File: config.mk
export PLATFORM = asap7
export DESIGN_NAME = pulse_seq_ctrl
export DESIGN_NICKNAME = d
export VERILOG_FILES = /design/src/rtl/pulse_seq_ctrl.sv
export SDC_FILE = /design/constraint.sdc
export NUM_CORES = 1
export LEC_CHECK = 0
export BUFFER_PORTS_ARGS = -buffer_cell BUFx3_ASAP7_75t_R
export CAP_MARGIN = 15
export CORE_MARGIN = 1
export CORE_UTILIZATION = 45
export CORNER = WC
export DETAILED_ROUTE_END_ITERATION = 6
export PLACE_DENSITY = 0.68
export SYNTH_ARGS = -nofsm -noshare
export SYNTH_HDL_FRONTEND = slang
export SYNTH_SLANG_ARGS = --single-unit
File: constraint.sdc
# times in ps, capacitances in fF
create_clock -name clk -period 670 [get_ports clk]
set_input_delay 33.5 -clock clk [delete_from_list [all_inputs] [get_ports clk]]
set_output_delay 33.5 -clock clk [all_outputs]
set_load 0.5 [all_outputs]
File: src/rtl/pulse_seq_ctrl.sv
// ============================================================================
// Module   : pulse_seq_ctrl
// Purpose  : Beat sequencer for the pulse monitor: period-counter clear, history shift, fill/valid/lost tracking.
// Revision : 1.0 - initial release
// ============================================================================
`default_nettype none

module pulse_seq_ctrl #(
  parameter int MIN_PD        = 25,
  parameter int MAX_PD        = 200,
  parameter int TIMEOUT_TICKS = 300
) (
  input  logic       clk,
  input  logic       rst,
  input  logic       pulse_sp,
  input  logic       tick,
  input  logic [7:0] pd,
  output logic       clr,
  output logic       shift,
  output logic [2:0] fill,
  output logic       valid,
  output logic       lost,
  output logic [3:0] rej_cnt
);

  localparam logic [1:0] ST_IDLE = 2'd0;
  localparam logic [1:0] ST_MEAS = 2'd1;
  localparam logic [1:0] ST_RUN  = 2'd2;
  localparam logic [1:0] ST_LOST = 2'd3;

  localparam logic [7:0] C_MIN_PD  = 8'(MIN_PD);
  localparam logic [7:0] C_MAX_PD  = 8'(MAX_PD);
  localparam logic [9:0] C_TO_LAST = 10'(TIMEOUT_TICKS - 1);

  logic [1:0] state_q, state_d;
  logic [2:0] fill_q, fill_d;
  logic       valid_q, valid_d;
  logic       lost_q, lost_d;
  logic [3:0] rej_q, rej_d;
  logic       clr_q, clr_d;
  logic       shift_q, shift_d;
  logic [9:0] to_q, to_d;

  logic w_active;
  logic w_glitch;
  logic w_decide;
  logic w_to_hit;

  assign w_active = (state_q == ST_MEAS) || (state_q == ST_RUN);
  assign w_glitch = pulse_sp && w_active && (pd < C_MIN_PD);
  assign w_decide = pulse_sp && !w_glitch;
  // The tick that brings the count to TIMEOUT_TICKS flips to LOST on the same edge.
  assign w_to_hit = w_active && !clr_q && tick && (to_q == C_TO_LAST);

  always_comb begin
    state_d = state_q;
    fill_d  = fill_q;
    valid_d = valid_q;
    lost_d  = lost_q;
    rej_d   = rej_q;
    clr_d   = 1'b0;
    shift_d = 1'b0;
    to_d    = to_q;

    if (clr_q) begin
      to_d = '0;
    end else if (w_active && tick) begin
      to_d = to_q + 10'd1;
    end

    if (w_glitch && (rej_q != 4'hF)) begin
      rej_d = rej_q + 4'd1;
    end

    if (w_decide) begin
      clr_d = 1'b1;
      to_d  = '0;
      if (!w_active) begin
        state_d = ST_MEAS;
        fill_d  = '0;
        valid_d = 1'b0;
        lost_d  = 1'b0;
      end else if (pd <= C_MAX_PD) begin
        shift_d = 1'b1;
        if (fill_q >= 3'd3) begin
          fill_d  = 3'd4;
          valid_d = 1'b1;
          state_d = ST_RUN;
        end else begin
          fill_d  = fill_q + 3'd1;
        end
      end else begin
        state_d = ST_MEAS;
        fill_d  = '0;
        valid_d = 1'b0;
      end
    end else if (w_to_hit) begin
      state_d = ST_LOST;
      lost_d  = 1'b1;
      valid_d = 1'b0;
      fill_d  = '0;
    end
  end

  always_ff @(posedge clk) begin
    if (rst) begin
      state_q <= ST_IDLE;
      fill_q  <= '0;
      valid_q <= 1'b0;
      lost_q  <= 1'b0;
      rej_q   <= '0;
      clr_q   <= 1'b0;
      shift_q <= 1'b0;
      to_q    <= '0;
    end else begin
      state_q <= state_d;
      fill_q  <= fill_d;
      valid_q <= valid_d;
      lost_q  <= lost_d;
      rej_q   <= rej_d;
      clr_q   <= clr_d;
      shift_q <= shift_d;
      to_q    <= to_d;
    end
  end

  assign clr     = clr_q;
  assign shift   = shift_q;
  assign fill    = fill_q;
  assign valid   = valid_q;
  assign lost    = lost_q;
  assign rej_cnt = rej_q;

endmodule

`default_nettype wire

==> results of run 1 <==
-- flip-flops by register name, indices dropped and copies added, names as in the netlist --
| register | count |
|---|---|
| rej_cnt | 4 |
| state_q | 2 |
| to_q | 10 |
| valid | 1 |
| shift | 1 |
| lost | 1 |
| fill | 3 |
| clr | 1 |
-- per-layer routing --
metal / vias to the layer above / part of all wire (%) / track usage (%) / routed length (um)
M1: 473 / - / - / -
M2: 578 / 41 / 11.3 / 106
M3: 48 / 47 / 11.1 / 122
M4: 11 / 8.0 / 2.46 / 21
M5: 0 / 3.4 / 2.37 / 9
M6: 0 / 0 / 0 / 0
M7: - / 0 / 0 / 0
-- synthesized netlist by cell type --
library cell and instances:
OA211x2 7, OR5x1 4, AND2x2 6, AND3x1 13, OR4x1 2, BUFx6f 1, OA21x2 4, XOR2x2 1
NAND2x1 7, NOR2x1 2, AOI211x1 2, XNOR2x2 2, INVx1 18, AO22x1 1, OR2x2 2, OR3x1 8
BUFx3 1, XNOR2x1 1, AOI221x1 1, OAI21x1 5, BUFx2 4, AO21x1 5, DFFHQNx1 23, AOI21x1 2
AO32x1 2
-- cells in the final DEF, fill, tap and decap left out, types with 2 or more instances in the layout --
master    count
OR5x1         4
AO32x1        2
XNOR2x2       2
AND3x1       13
INVx1        18
BUFx3        22
OR4x1         2
AOI211x1      2
OA211x2       7
BUFx2         7
NAND2x1       7
OA21x2        4
OR2x2         2
AND2x2        6
DFFHQNx1     23
AO21x1        5
OR3x1         8
NOR2x1        2
AOI21x1       2
OAI21x1       5
-- report_power, final --
part | internal (mW) | switching [mW] | total, mW
Clock | 0.00475 | 0.00929 | 0.0140
Combinational | 0.00325 | 0.00306 | 0.00650
Sequential | 0.0325 | 0.000509 | 0.0331
-- kinds of logic (layout without fill, tap and decap cells) --
group	count (synthesis)	count (layout)
AO/OA/AOI/OAI	29	29
XOR/XNOR	4	4
buffers and inverters	24	47
flip-flops	23	23
AND/OR/NAND/NOR	44	44
-- critical path: stages (launching register included) --
cell and delay, ps:
DFFHQNx1 102, XNOR2x1 57, OR5x1 106, OAI21x1 65, AND3x1 89, AND3x1 55
-- area by class of cell --
cell class	instances	area (um^2)	area share [%]
Timing Repair Buffer	25	2.14	11.2
Inverter	18	0.787	4.10
Tap cell	42	1.22	6.38
Multi-Input combinational cell	77	8.05	41.9
Sequential cell	23	6.71	34.9
Clock buffer	4	0.292	1.52
-- worst paths after layout --
kind               from          to  slack [ps]  cells after the start
min                tick     to_q[0]          11                      4
min reg2reg  rej_cnt[3]  rej_cnt[3]          78                      1
max reg2reg  state_q[1]     to_q[0]         175                      5
max          state_q[1]     to_q[0]         175                      5
==> flow_summary_export.csv, run 1 <==
group,metric,value,unit
yosys,synth-compound-area-share,21.1,%
placed_design,dp_worst_setup_slack,179,ps
critical_path,endpoint_kind,"flop",
yosys,synth_comb_area_leader,"simple AND/OR/NAND/NOR gates",
flow_run,cap_violations,0,
sta,tightest_slew,103,ps
route,drt_iter0_drc,26,
finish,drive_gt1_share,34.7,%
yosys,synth_xor_area_share,4.08,%
clocking,cts_tree,"built",
run_status,status,"completed",
sta,period_minus_slack,495,ps
route,drtAntennaViolNets,0,
yosys,yosysWarnings,1,
finish,num-nets-final,160,
global_routing,grt_use_total,5.55,%
route,drc,0,
route,vias,1110,
route,vias_per_cell,5.87,
yosys,synth_simple_gate_area_share,24.9,%
clocking,cts_buffers,3,
sta,clock-skew-final,7.44,ps
clocking,cts_setup_buffers,0,
yosys,synth.distinct_cells,25,
yosys,yosysTopAreaCellShare,41.7,%
power_and_ir_drop,peakVddDrop,0.000983,V
clocking,cts_resized,0,
die,coreArea,33.7,um^2
route,totalWireLength,261,um
clocking,clock_latency,72,ps
yosys,yosysSeqAreaShare,41.7,%
power_and_ir_drop,p_leak,248,nW
die,chipWidth,7.98,um
yosys,synthAdderAreaFrac,0,%
global_routing,grt_pass1_vias,1106,
clocking,h-tree-depth,1,
finish,final_area,19.2,um^2
placed_design,place.gp.congestion,0.488,
critical_path,worstPathArrival,547,ps
sta,fin_ws,175,ps
route,avgRoutedWirePerCell,1.38,um
critical_path,required,722,ps
critical_path,cp-start-kind,"flop",
die,die_h,7.98,um
die,initial_core_util,47.7,%
route,drt-pass1-iter-count,2,
yosys,ys_ff_latch,23,
clocking,path_clk_slew,60,ps
placed_design,io_buffers,22,
clocking,clockBufferDepth,2,
sta,tns,0,ps
finish,final_core_util,57.0,%
clocking,cts_sinks,23,
power_and_ir_drop,finalPower,0.0536,mW
sta,relSlewSlack,67.8,%
sta,hold_slack,10.8,ps
clocking,cts_hold_buf,3,
finish,diodes,0,
finish,finalNonFillerCells,189,
die,io_pins,23,
die,die_area,63.6,um^2
critical_path,criticalPathCategory,"reg2reg",
yosys,synth_cells,124,
power_and_ir_drop,power_density,2790,nW/um^2
sta,finalCritPeriodShare,73.9,%
global_routing,grt.overflow.total,0,
placed_design,dpl.hpwl,206,um
global_routing,grt_pass1_wl,434,um
global_routing,grt_start_max_net_pins,13,
sta,slew_violations,0,
critical_path,path_max_fanout,10,
placed_design,placed_cells,182,
sta,clock.fmax,2.02,GHz
yosys,yosysTopAreaCell,"DFFHQNx1",
worst_hold_path,hold_path_class,"in2reg",
die,rows,21,
placed_design,place_area,18.7,um^2
yosys,syn_area_per_cell,0.130,um^2
finish,syn_to_final_growth,19.5,%
yosys,syn-num-nets,136,
sta,setup_viol,0,
finish,fill_cells,189,
sta,rsz0062_at_grt,"no",
yosys,synth_area,16.1,um^2
clocking,cts_root_buf,"BUFx2",
sta,hold_viol,0,
yosys,netlist_top_cells_area,"DFFHQNx1 (42%), AND3x1 (7.1%), OA211x2 (5.1%)",
No activity file was read; power rests on OpenSTA's default activity.
==> run 2, diff against run 1 <==
--- a/config.mk
+++ b/config.mk
@@ -11,7 +11,7 @@
 export CORE_UTILIZATION = 45
 export CORNER = WC
 export DETAILED_ROUTE_END_ITERATION = 6
-export PLACE_DENSITY = 0.68
+export PLACE_DENSITY = 0.71
 export SYNTH_ARGS = -nofsm -noshare
 export SYNTH_HDL_FRONTEND = slang
 export SYNTH_SLANG_ARGS = --single-unit
==> constraint.sdc (replaced) <==
# times in ps, capacitances in fF
create_clock -name clk -period 450 [get_ports clk]
set_input_delay 22.5 -clock clk [delete_from_list [all_inputs] [get_ports clk]]
set_output_delay 22.5 -clock clk [all_outputs]
set_load 0.5 [all_outputs]
==> run 2 against run 1 <==
Routed wire length increased by 0.77%. Critical endpoint is now rej_cnt[2]. Final area increased by 2.7%. Critical path type unchanged. Total power increased by 49%. Sequential cell count unchanged. First-iteration DRC count decreased by 19%.
==> flow_summary_export.csv, run 2 (synthesized netlist as in run 1, its figures left out) <==
group,metric,value,unit
die,rows,21,
run_status,status,"completed",
finish,fill_cells,196,
route,vias_per_cell,5.73,
sta,clock.fmax,2.30,GHz
power_and_ir_drop,p_sw,0.0190,mW
power_and_ir_drop,power.internal,0.0608,mW
global_routing,grt_use_m3,11.5,%
worst_hold_path,min_from,"rst",
power_and_ir_drop,power_density,4060,nW/um^2
clocking,cts_tree,"built",
die,chipWidth,7.98,um
global_routing,grt.overflow.total,0,
sta,rsz0062_at_grt,"no",
die,die_area,63.6,um^2
route,drt-pass1-iter-count,3,
finish,final_core_util,58.6,%
finish,final_common_cell,"DFFHQNx1",
critical_path,endpoint_kind,"flop",
power_and_ir_drop,switching_share,23.8,%
finish,drive_gt1_share,38.3,%
power_and_ir_drop,peakVddDrop,0.00134,V
clocking,cts_buffers,3,
flow_run,cap_violations,0,
clocking,cts_sinks,23,
route,drtAntennaViolNets,0,
clocking,clockBufferDepth,2,
critical_path,criticalPathCategory,"reg2reg",
route,drc,0,
die,initial_core_util,47.7,%
clocking,clock_latency,71,ps
power_and_ir_drop,pwr-share-comb,12.8,%
global_routing,grt_use_total,5.91,%
power_and_ir_drop,power_frac_clock,25.8,%
sta,clock-skew-final,6.89,ps
global_routing,m2_usage,12.8,%
placed_design,place.gp.congestion,0.488,
critical_path,worstPathArrival,505,ps
finish,largest-register,"to_q",
finish,final_cell_mix,"DFFHQNx1 (23), BUFx3 (22), INVx1 (18), BUFx2 (14), AND3x1 (12)",
finish,diodes,0,
sta,tns,0,ps
clocking,cts_root_buf,"BUFx2",
sta,setup_viol,0,
sta,finalCritPeriodShare,96.6,%
finish,largest_register_ffs,10,
critical_path,worstSetupStartpoint,"state_q[1]",
clocking,path_clk_slew,58,ps
finish,syn_to_final_growth,22.8,%
critical_path,path_max_fanout,6,
placed_design,dpl.hpwl,215,um
global_routing,grt_busiest_layer,"M2",
route,avgRoutedWirePerCell,1.34,um
finish,finalNonFillerCells,196,
worst_hold_path,min_path_cells,4,
critical_path,cp-start-kind,"flop",
sta,hold_viol,0,
route,drt_iter0_drc,21,
die,die_h,7.98,um
clocking,cts_setup_buffers,0,
sta,relSlewSlack,71.7,%
placed_design,io_buffers,22,
sta,period_minus_slack,434,ps
sta,tightest_slew,90.7,ps
global_routing,grt_pass1_vias,1107,
die,coreArea,33.7,um^2
placed_design,placed_cells,188,
critical_path,required,520,ps
global_routing,grt_util_m4,2.39,%
finish,num-nets-final,167,
critical_path,r2r-start,"state_q[1]",
global_routing,grt_pass1_wl,466,um
die,io_pins,23,
clocking,h-tree-depth,1,
power_and_ir_drop,seqPwrFrac,61.4,%
critical_path,reg2regPathDepth,5,
sta,slew_violations,0,
worst_hold_path,hold_path_class,"in2reg",
route,vias,1124,
power_and_ir_drop,p_leak,258,nW
route,totalWireLength,263,um
global_routing,grt_start_max_net_pins,13,
## run 2: layout make-up
cell class	instances	area, um^2	share of cell area [%]
multi-input combinational	77	8.06	40.9
sequential	23	6.71	34.0
timing repair buffer	32	2.65	13.5
tap	42	1.22	6.21
inverter	18	0.787	3.99
clock buffer	4	0.292	1.48
## run 2: worst paths after layout
kind	to	slack [ps]
setup / recovery	rej_cnt[2]	16
hold / removal	rej_cnt[3]	12
setup reg to reg	rej_cnt[2]	16
hold reg to reg	rej_cnt[3]	80
## run 2: power by group through the flow
stage | registers [mW] | logic, mW | clock network [mW]
5_1_grt | 0.0493 | 0.0109 | 0.0228
2_1_floorplan | 0.0512 | 0.00602 | 0
4_1_cts | 0.0492 | 0.0102 | 0.0212
3_3_place_gp | 0.0512 | 0.00968 | 0
6_report | 0.0492 | 0.0103 | 0.0206
3_5_place_dp | 0.0513 | 0.00981 | 0
## run 2: through the flow
stage	setup slack, ps	area (um^2)	total power [mW]	hold WS [ps]
floorplan	8.74	16.1	0.0572	13.8
global placement	24.3	19.1	0.0609	47.0
detailed placement	18.5	19.1	0.0611	49.1
CTS	11.1	19.6	0.0806	0.167
global route	5.56	19.7	0.0829	8.64
finish	15.5	19.7	0.0801	12.0
## run 2: metal layers
metal	part of all wire [%]	wire [um]
M4	8.0	21
M7	0	0
M3	46	122
M5	4.2	11
M6	0	0
M2	41	107
## run 2: what timing repair did
| action | 4_1_cts | 5_1_grt |
|---|---|---|
| endpoints found under the hold margin | 5 | 1 |
| resized for setup | 0 | 1 |
| hold buffers | 3 | 1 |
| endpoints found under the setup margin | 0 | 3 |
## run 2: critical path: stages (launching register included)
cell      delay (ps)
DFFHQNx1         102
XNOR2x1           53
OR5x1             93
OR3x1             75
OR3x1             58
OA211x2           52
==> run 3, diff against run 2 <==
--- a/config.mk
+++ b/config.mk
@@ -11,6 +11,7 @@
 export CORE_UTILIZATION = 45
 export CORNER = WC
 export DETAILED_ROUTE_END_ITERATION = 6
+export GPL_TIMING_DRIVEN = 0
 export PLACE_DENSITY = 0.71
 export SYNTH_ARGS = -nofsm -noshare
 export SYNTH_HDL_FRONTEND = slang
==> run 3 against run 2 <==
Sequential share of layout area decreased by 1.7 points. Clock power about the same. Final cell count increased by 5.6%. Register-to-register slack got worse by 7 ps. Routed wire length increased by 2.3%. Clock-buffer cell count unchanged. Via count increased by 3.5%. Critical endpoint is now to_q[9].
==> flow_summary_export.csv, run 3 (synthesized netlist as in run 1, its figures left out) <==
group,metric,value,unit
clocking,clock_latency,71,ps
sta,period_minus_slack,441,ps
flow_run,cap_violations,0,
clocking,cts_buffers,3,
route,m4_length,24,um
sta,clock-skew-final,6.13,ps
finish,final_common_cell,"DFFHQNx1",
finish,final_area,20.7,um^2
die,die_h,7.98,um
finish,num-nets-final,178,
global_routing,grt_pass1_vias,1171,
global_routing,grt_pass1_wl,465,um
sta,clock.fmax,2.27,GHz
route,totalWireLength,269,um
power_and_ir_drop,p_leak,286,nW
placed_design,io_buffers,22,
route,drt_iter0_drc,8,
clocking,clockBufferDepth,2,
critical_path,regToRegSetupSlack,9,ps
placed_design,dpl.hpwl,205,um
die,die_area,63.6,um^2
critical_path,endpoint_kind,"flop",
critical_path,cp-start-kind,"flop",
route,wl_m2,107,um
finish,syn_to_final_growth,29.1,%
worst_hold_path,hold_path_class,"in2reg",
worst_hold_path,min_from,"rst",
sta,slew_violations,0,
finish,drive_gt1_share,42.4,%
clocking,path_clk_slew,57,ps
finish,fill_cells,181,
die,coreArea,33.7,um^2
route,avgRoutedWirePerCell,1.30,um
route,drtAntennaViolNets,0,
sta,setup_viol,0,
power_and_ir_drop,power_density,3930,nW/um^2
clocking,cts_root_buf,"BUFx2",
route,vias,1163,
route,dr_wl_m3,125,um
sta,fin_ws,8.87,ps
sta,relSlewSlack,71.4,%
critical_path,worstSetupStartpoint,"to_q[2]",
sta,finalCritPeriodShare,98.0,%
global_routing,grt_use_total,5.90,%
route,drc,0,
die,chipWidth,7.98,um
critical_path,path_max_fanout,6,
critical_path,worstPathArrival,494,ps
finish,largest_register_ffs,10,
die,rows,21,
finish,largest-register,"to_q",
route,drt-pass1-iter-count,2,
placed_design,place_area,19.2,um^2
global_routing,grt_start_max_net_pins,13,
route,vias_per_cell,5.62,
clocking,cts_sinks,23,
critical_path,criticalPathCategory,"reg2reg",
finish,diodes,0,
die,io_pins,23,
finish,final_cell_mix,"DFFHQNx1 (23), BUFx2 (22), BUFx3 (22), INVx1 (18), AND3x1 (13)",
critical_path,r2r-start,"to_q[2]",
worst_hold_path,min_path_cells,4,
power_and_ir_drop,peakVddDrop,0.00136,V
critical_path,reg2regPathDepth,5,
run_status,status,"completed",
sta,rsz0062_at_grt,"no",
placed_design,place.gp.congestion,0.481,
clocking,cts_tree,"built",
critical_path,required,502,ps
placed_design,dp_worst_setup_slack,-16.9,ps
clocking,h-tree-depth,1,
die,initial_core_util,47.7,%
sta,hold_viol,0,
global_routing,grt.overflow.total,0,
sta,tightest_slew,91.5,ps
power_and_ir_drop,finalPower,0.0814,mW
[run 3: per-layer routing]
| layer | part of all wire, % | global-route usage, % |
|---|---|---|
| M6 | 0 | 0 |
| M5 | 4.5 | 2.66 |
| M7 | 0 | 0 |
| M4 | 8.9 | 2.94 |
| M2 | 40 | 11.6 |
| M3 | 46 | 11.9 |
[run 3: what timing repair did]
| item | CTS | global route |
|---|---|---|
| endpoints found under the hold margin | 6 | 0 |
| hold buffers | 4 | 0 |
| pin swaps | 4 | 3 |
| setup endpoints to repair | 13 | 12 |
| setup buffers | 10 | 2 |
| resized for setup | 0 | 2 |
[run 3: critical path, cell delays in order (launching register included)]
cell	delay (ps)
DFFHQNx1	105
OR3x1	56
OR5x1	98
OR5x1	88
XNOR2x2	48
AND2x2	28
[run 3: stage by stage]
step                      hold WS (ps)  setup TNS [ps]  util, %  instances
after global placement            47.6            -113     57.1        188
after floorplan                   13.8               0        -        124
final                             10.0               0     61.6        207
after global routing              5.80               0     61.6        207
after CTS                         8.26               0     61.2        206
after detailed placement          48.6            -165     57.1        188
[run 3: layout make-up]
cell class / count / area, um^2 / area share, %
Timing Repair Buffer: 38 / 3.16 / 15.2
Buffer: 5 / 0.510 / 2.46
Multi-Input combinational cell: 77 / 8.06 / 38.9
Sequential cell: 23 / 6.71 / 32.3
Tap cell: 42 / 1.22 / 5.90
Inverter: 18 / 0.787 / 3.79
Clock buffer: 4 / 0.292 / 1.41
[run 3: final timing paths]
kind / to
max reg2reg: to_q[9]
min reg2reg: rej_cnt[3]
min: rej_cnt[3]
max: to_q[9]
[run 3: power breakdown]
group / total, mW / leakage, nW / switching [mW] / internal [mW]
Clock: 0.0206 / 3.77 / 0.0136 / 0.00706
Sequential: 0.0492 / 58.8 / 0.000718 / 0.0484
Combinational: 0.0117 / 223 / 0.00511 / 0.00632
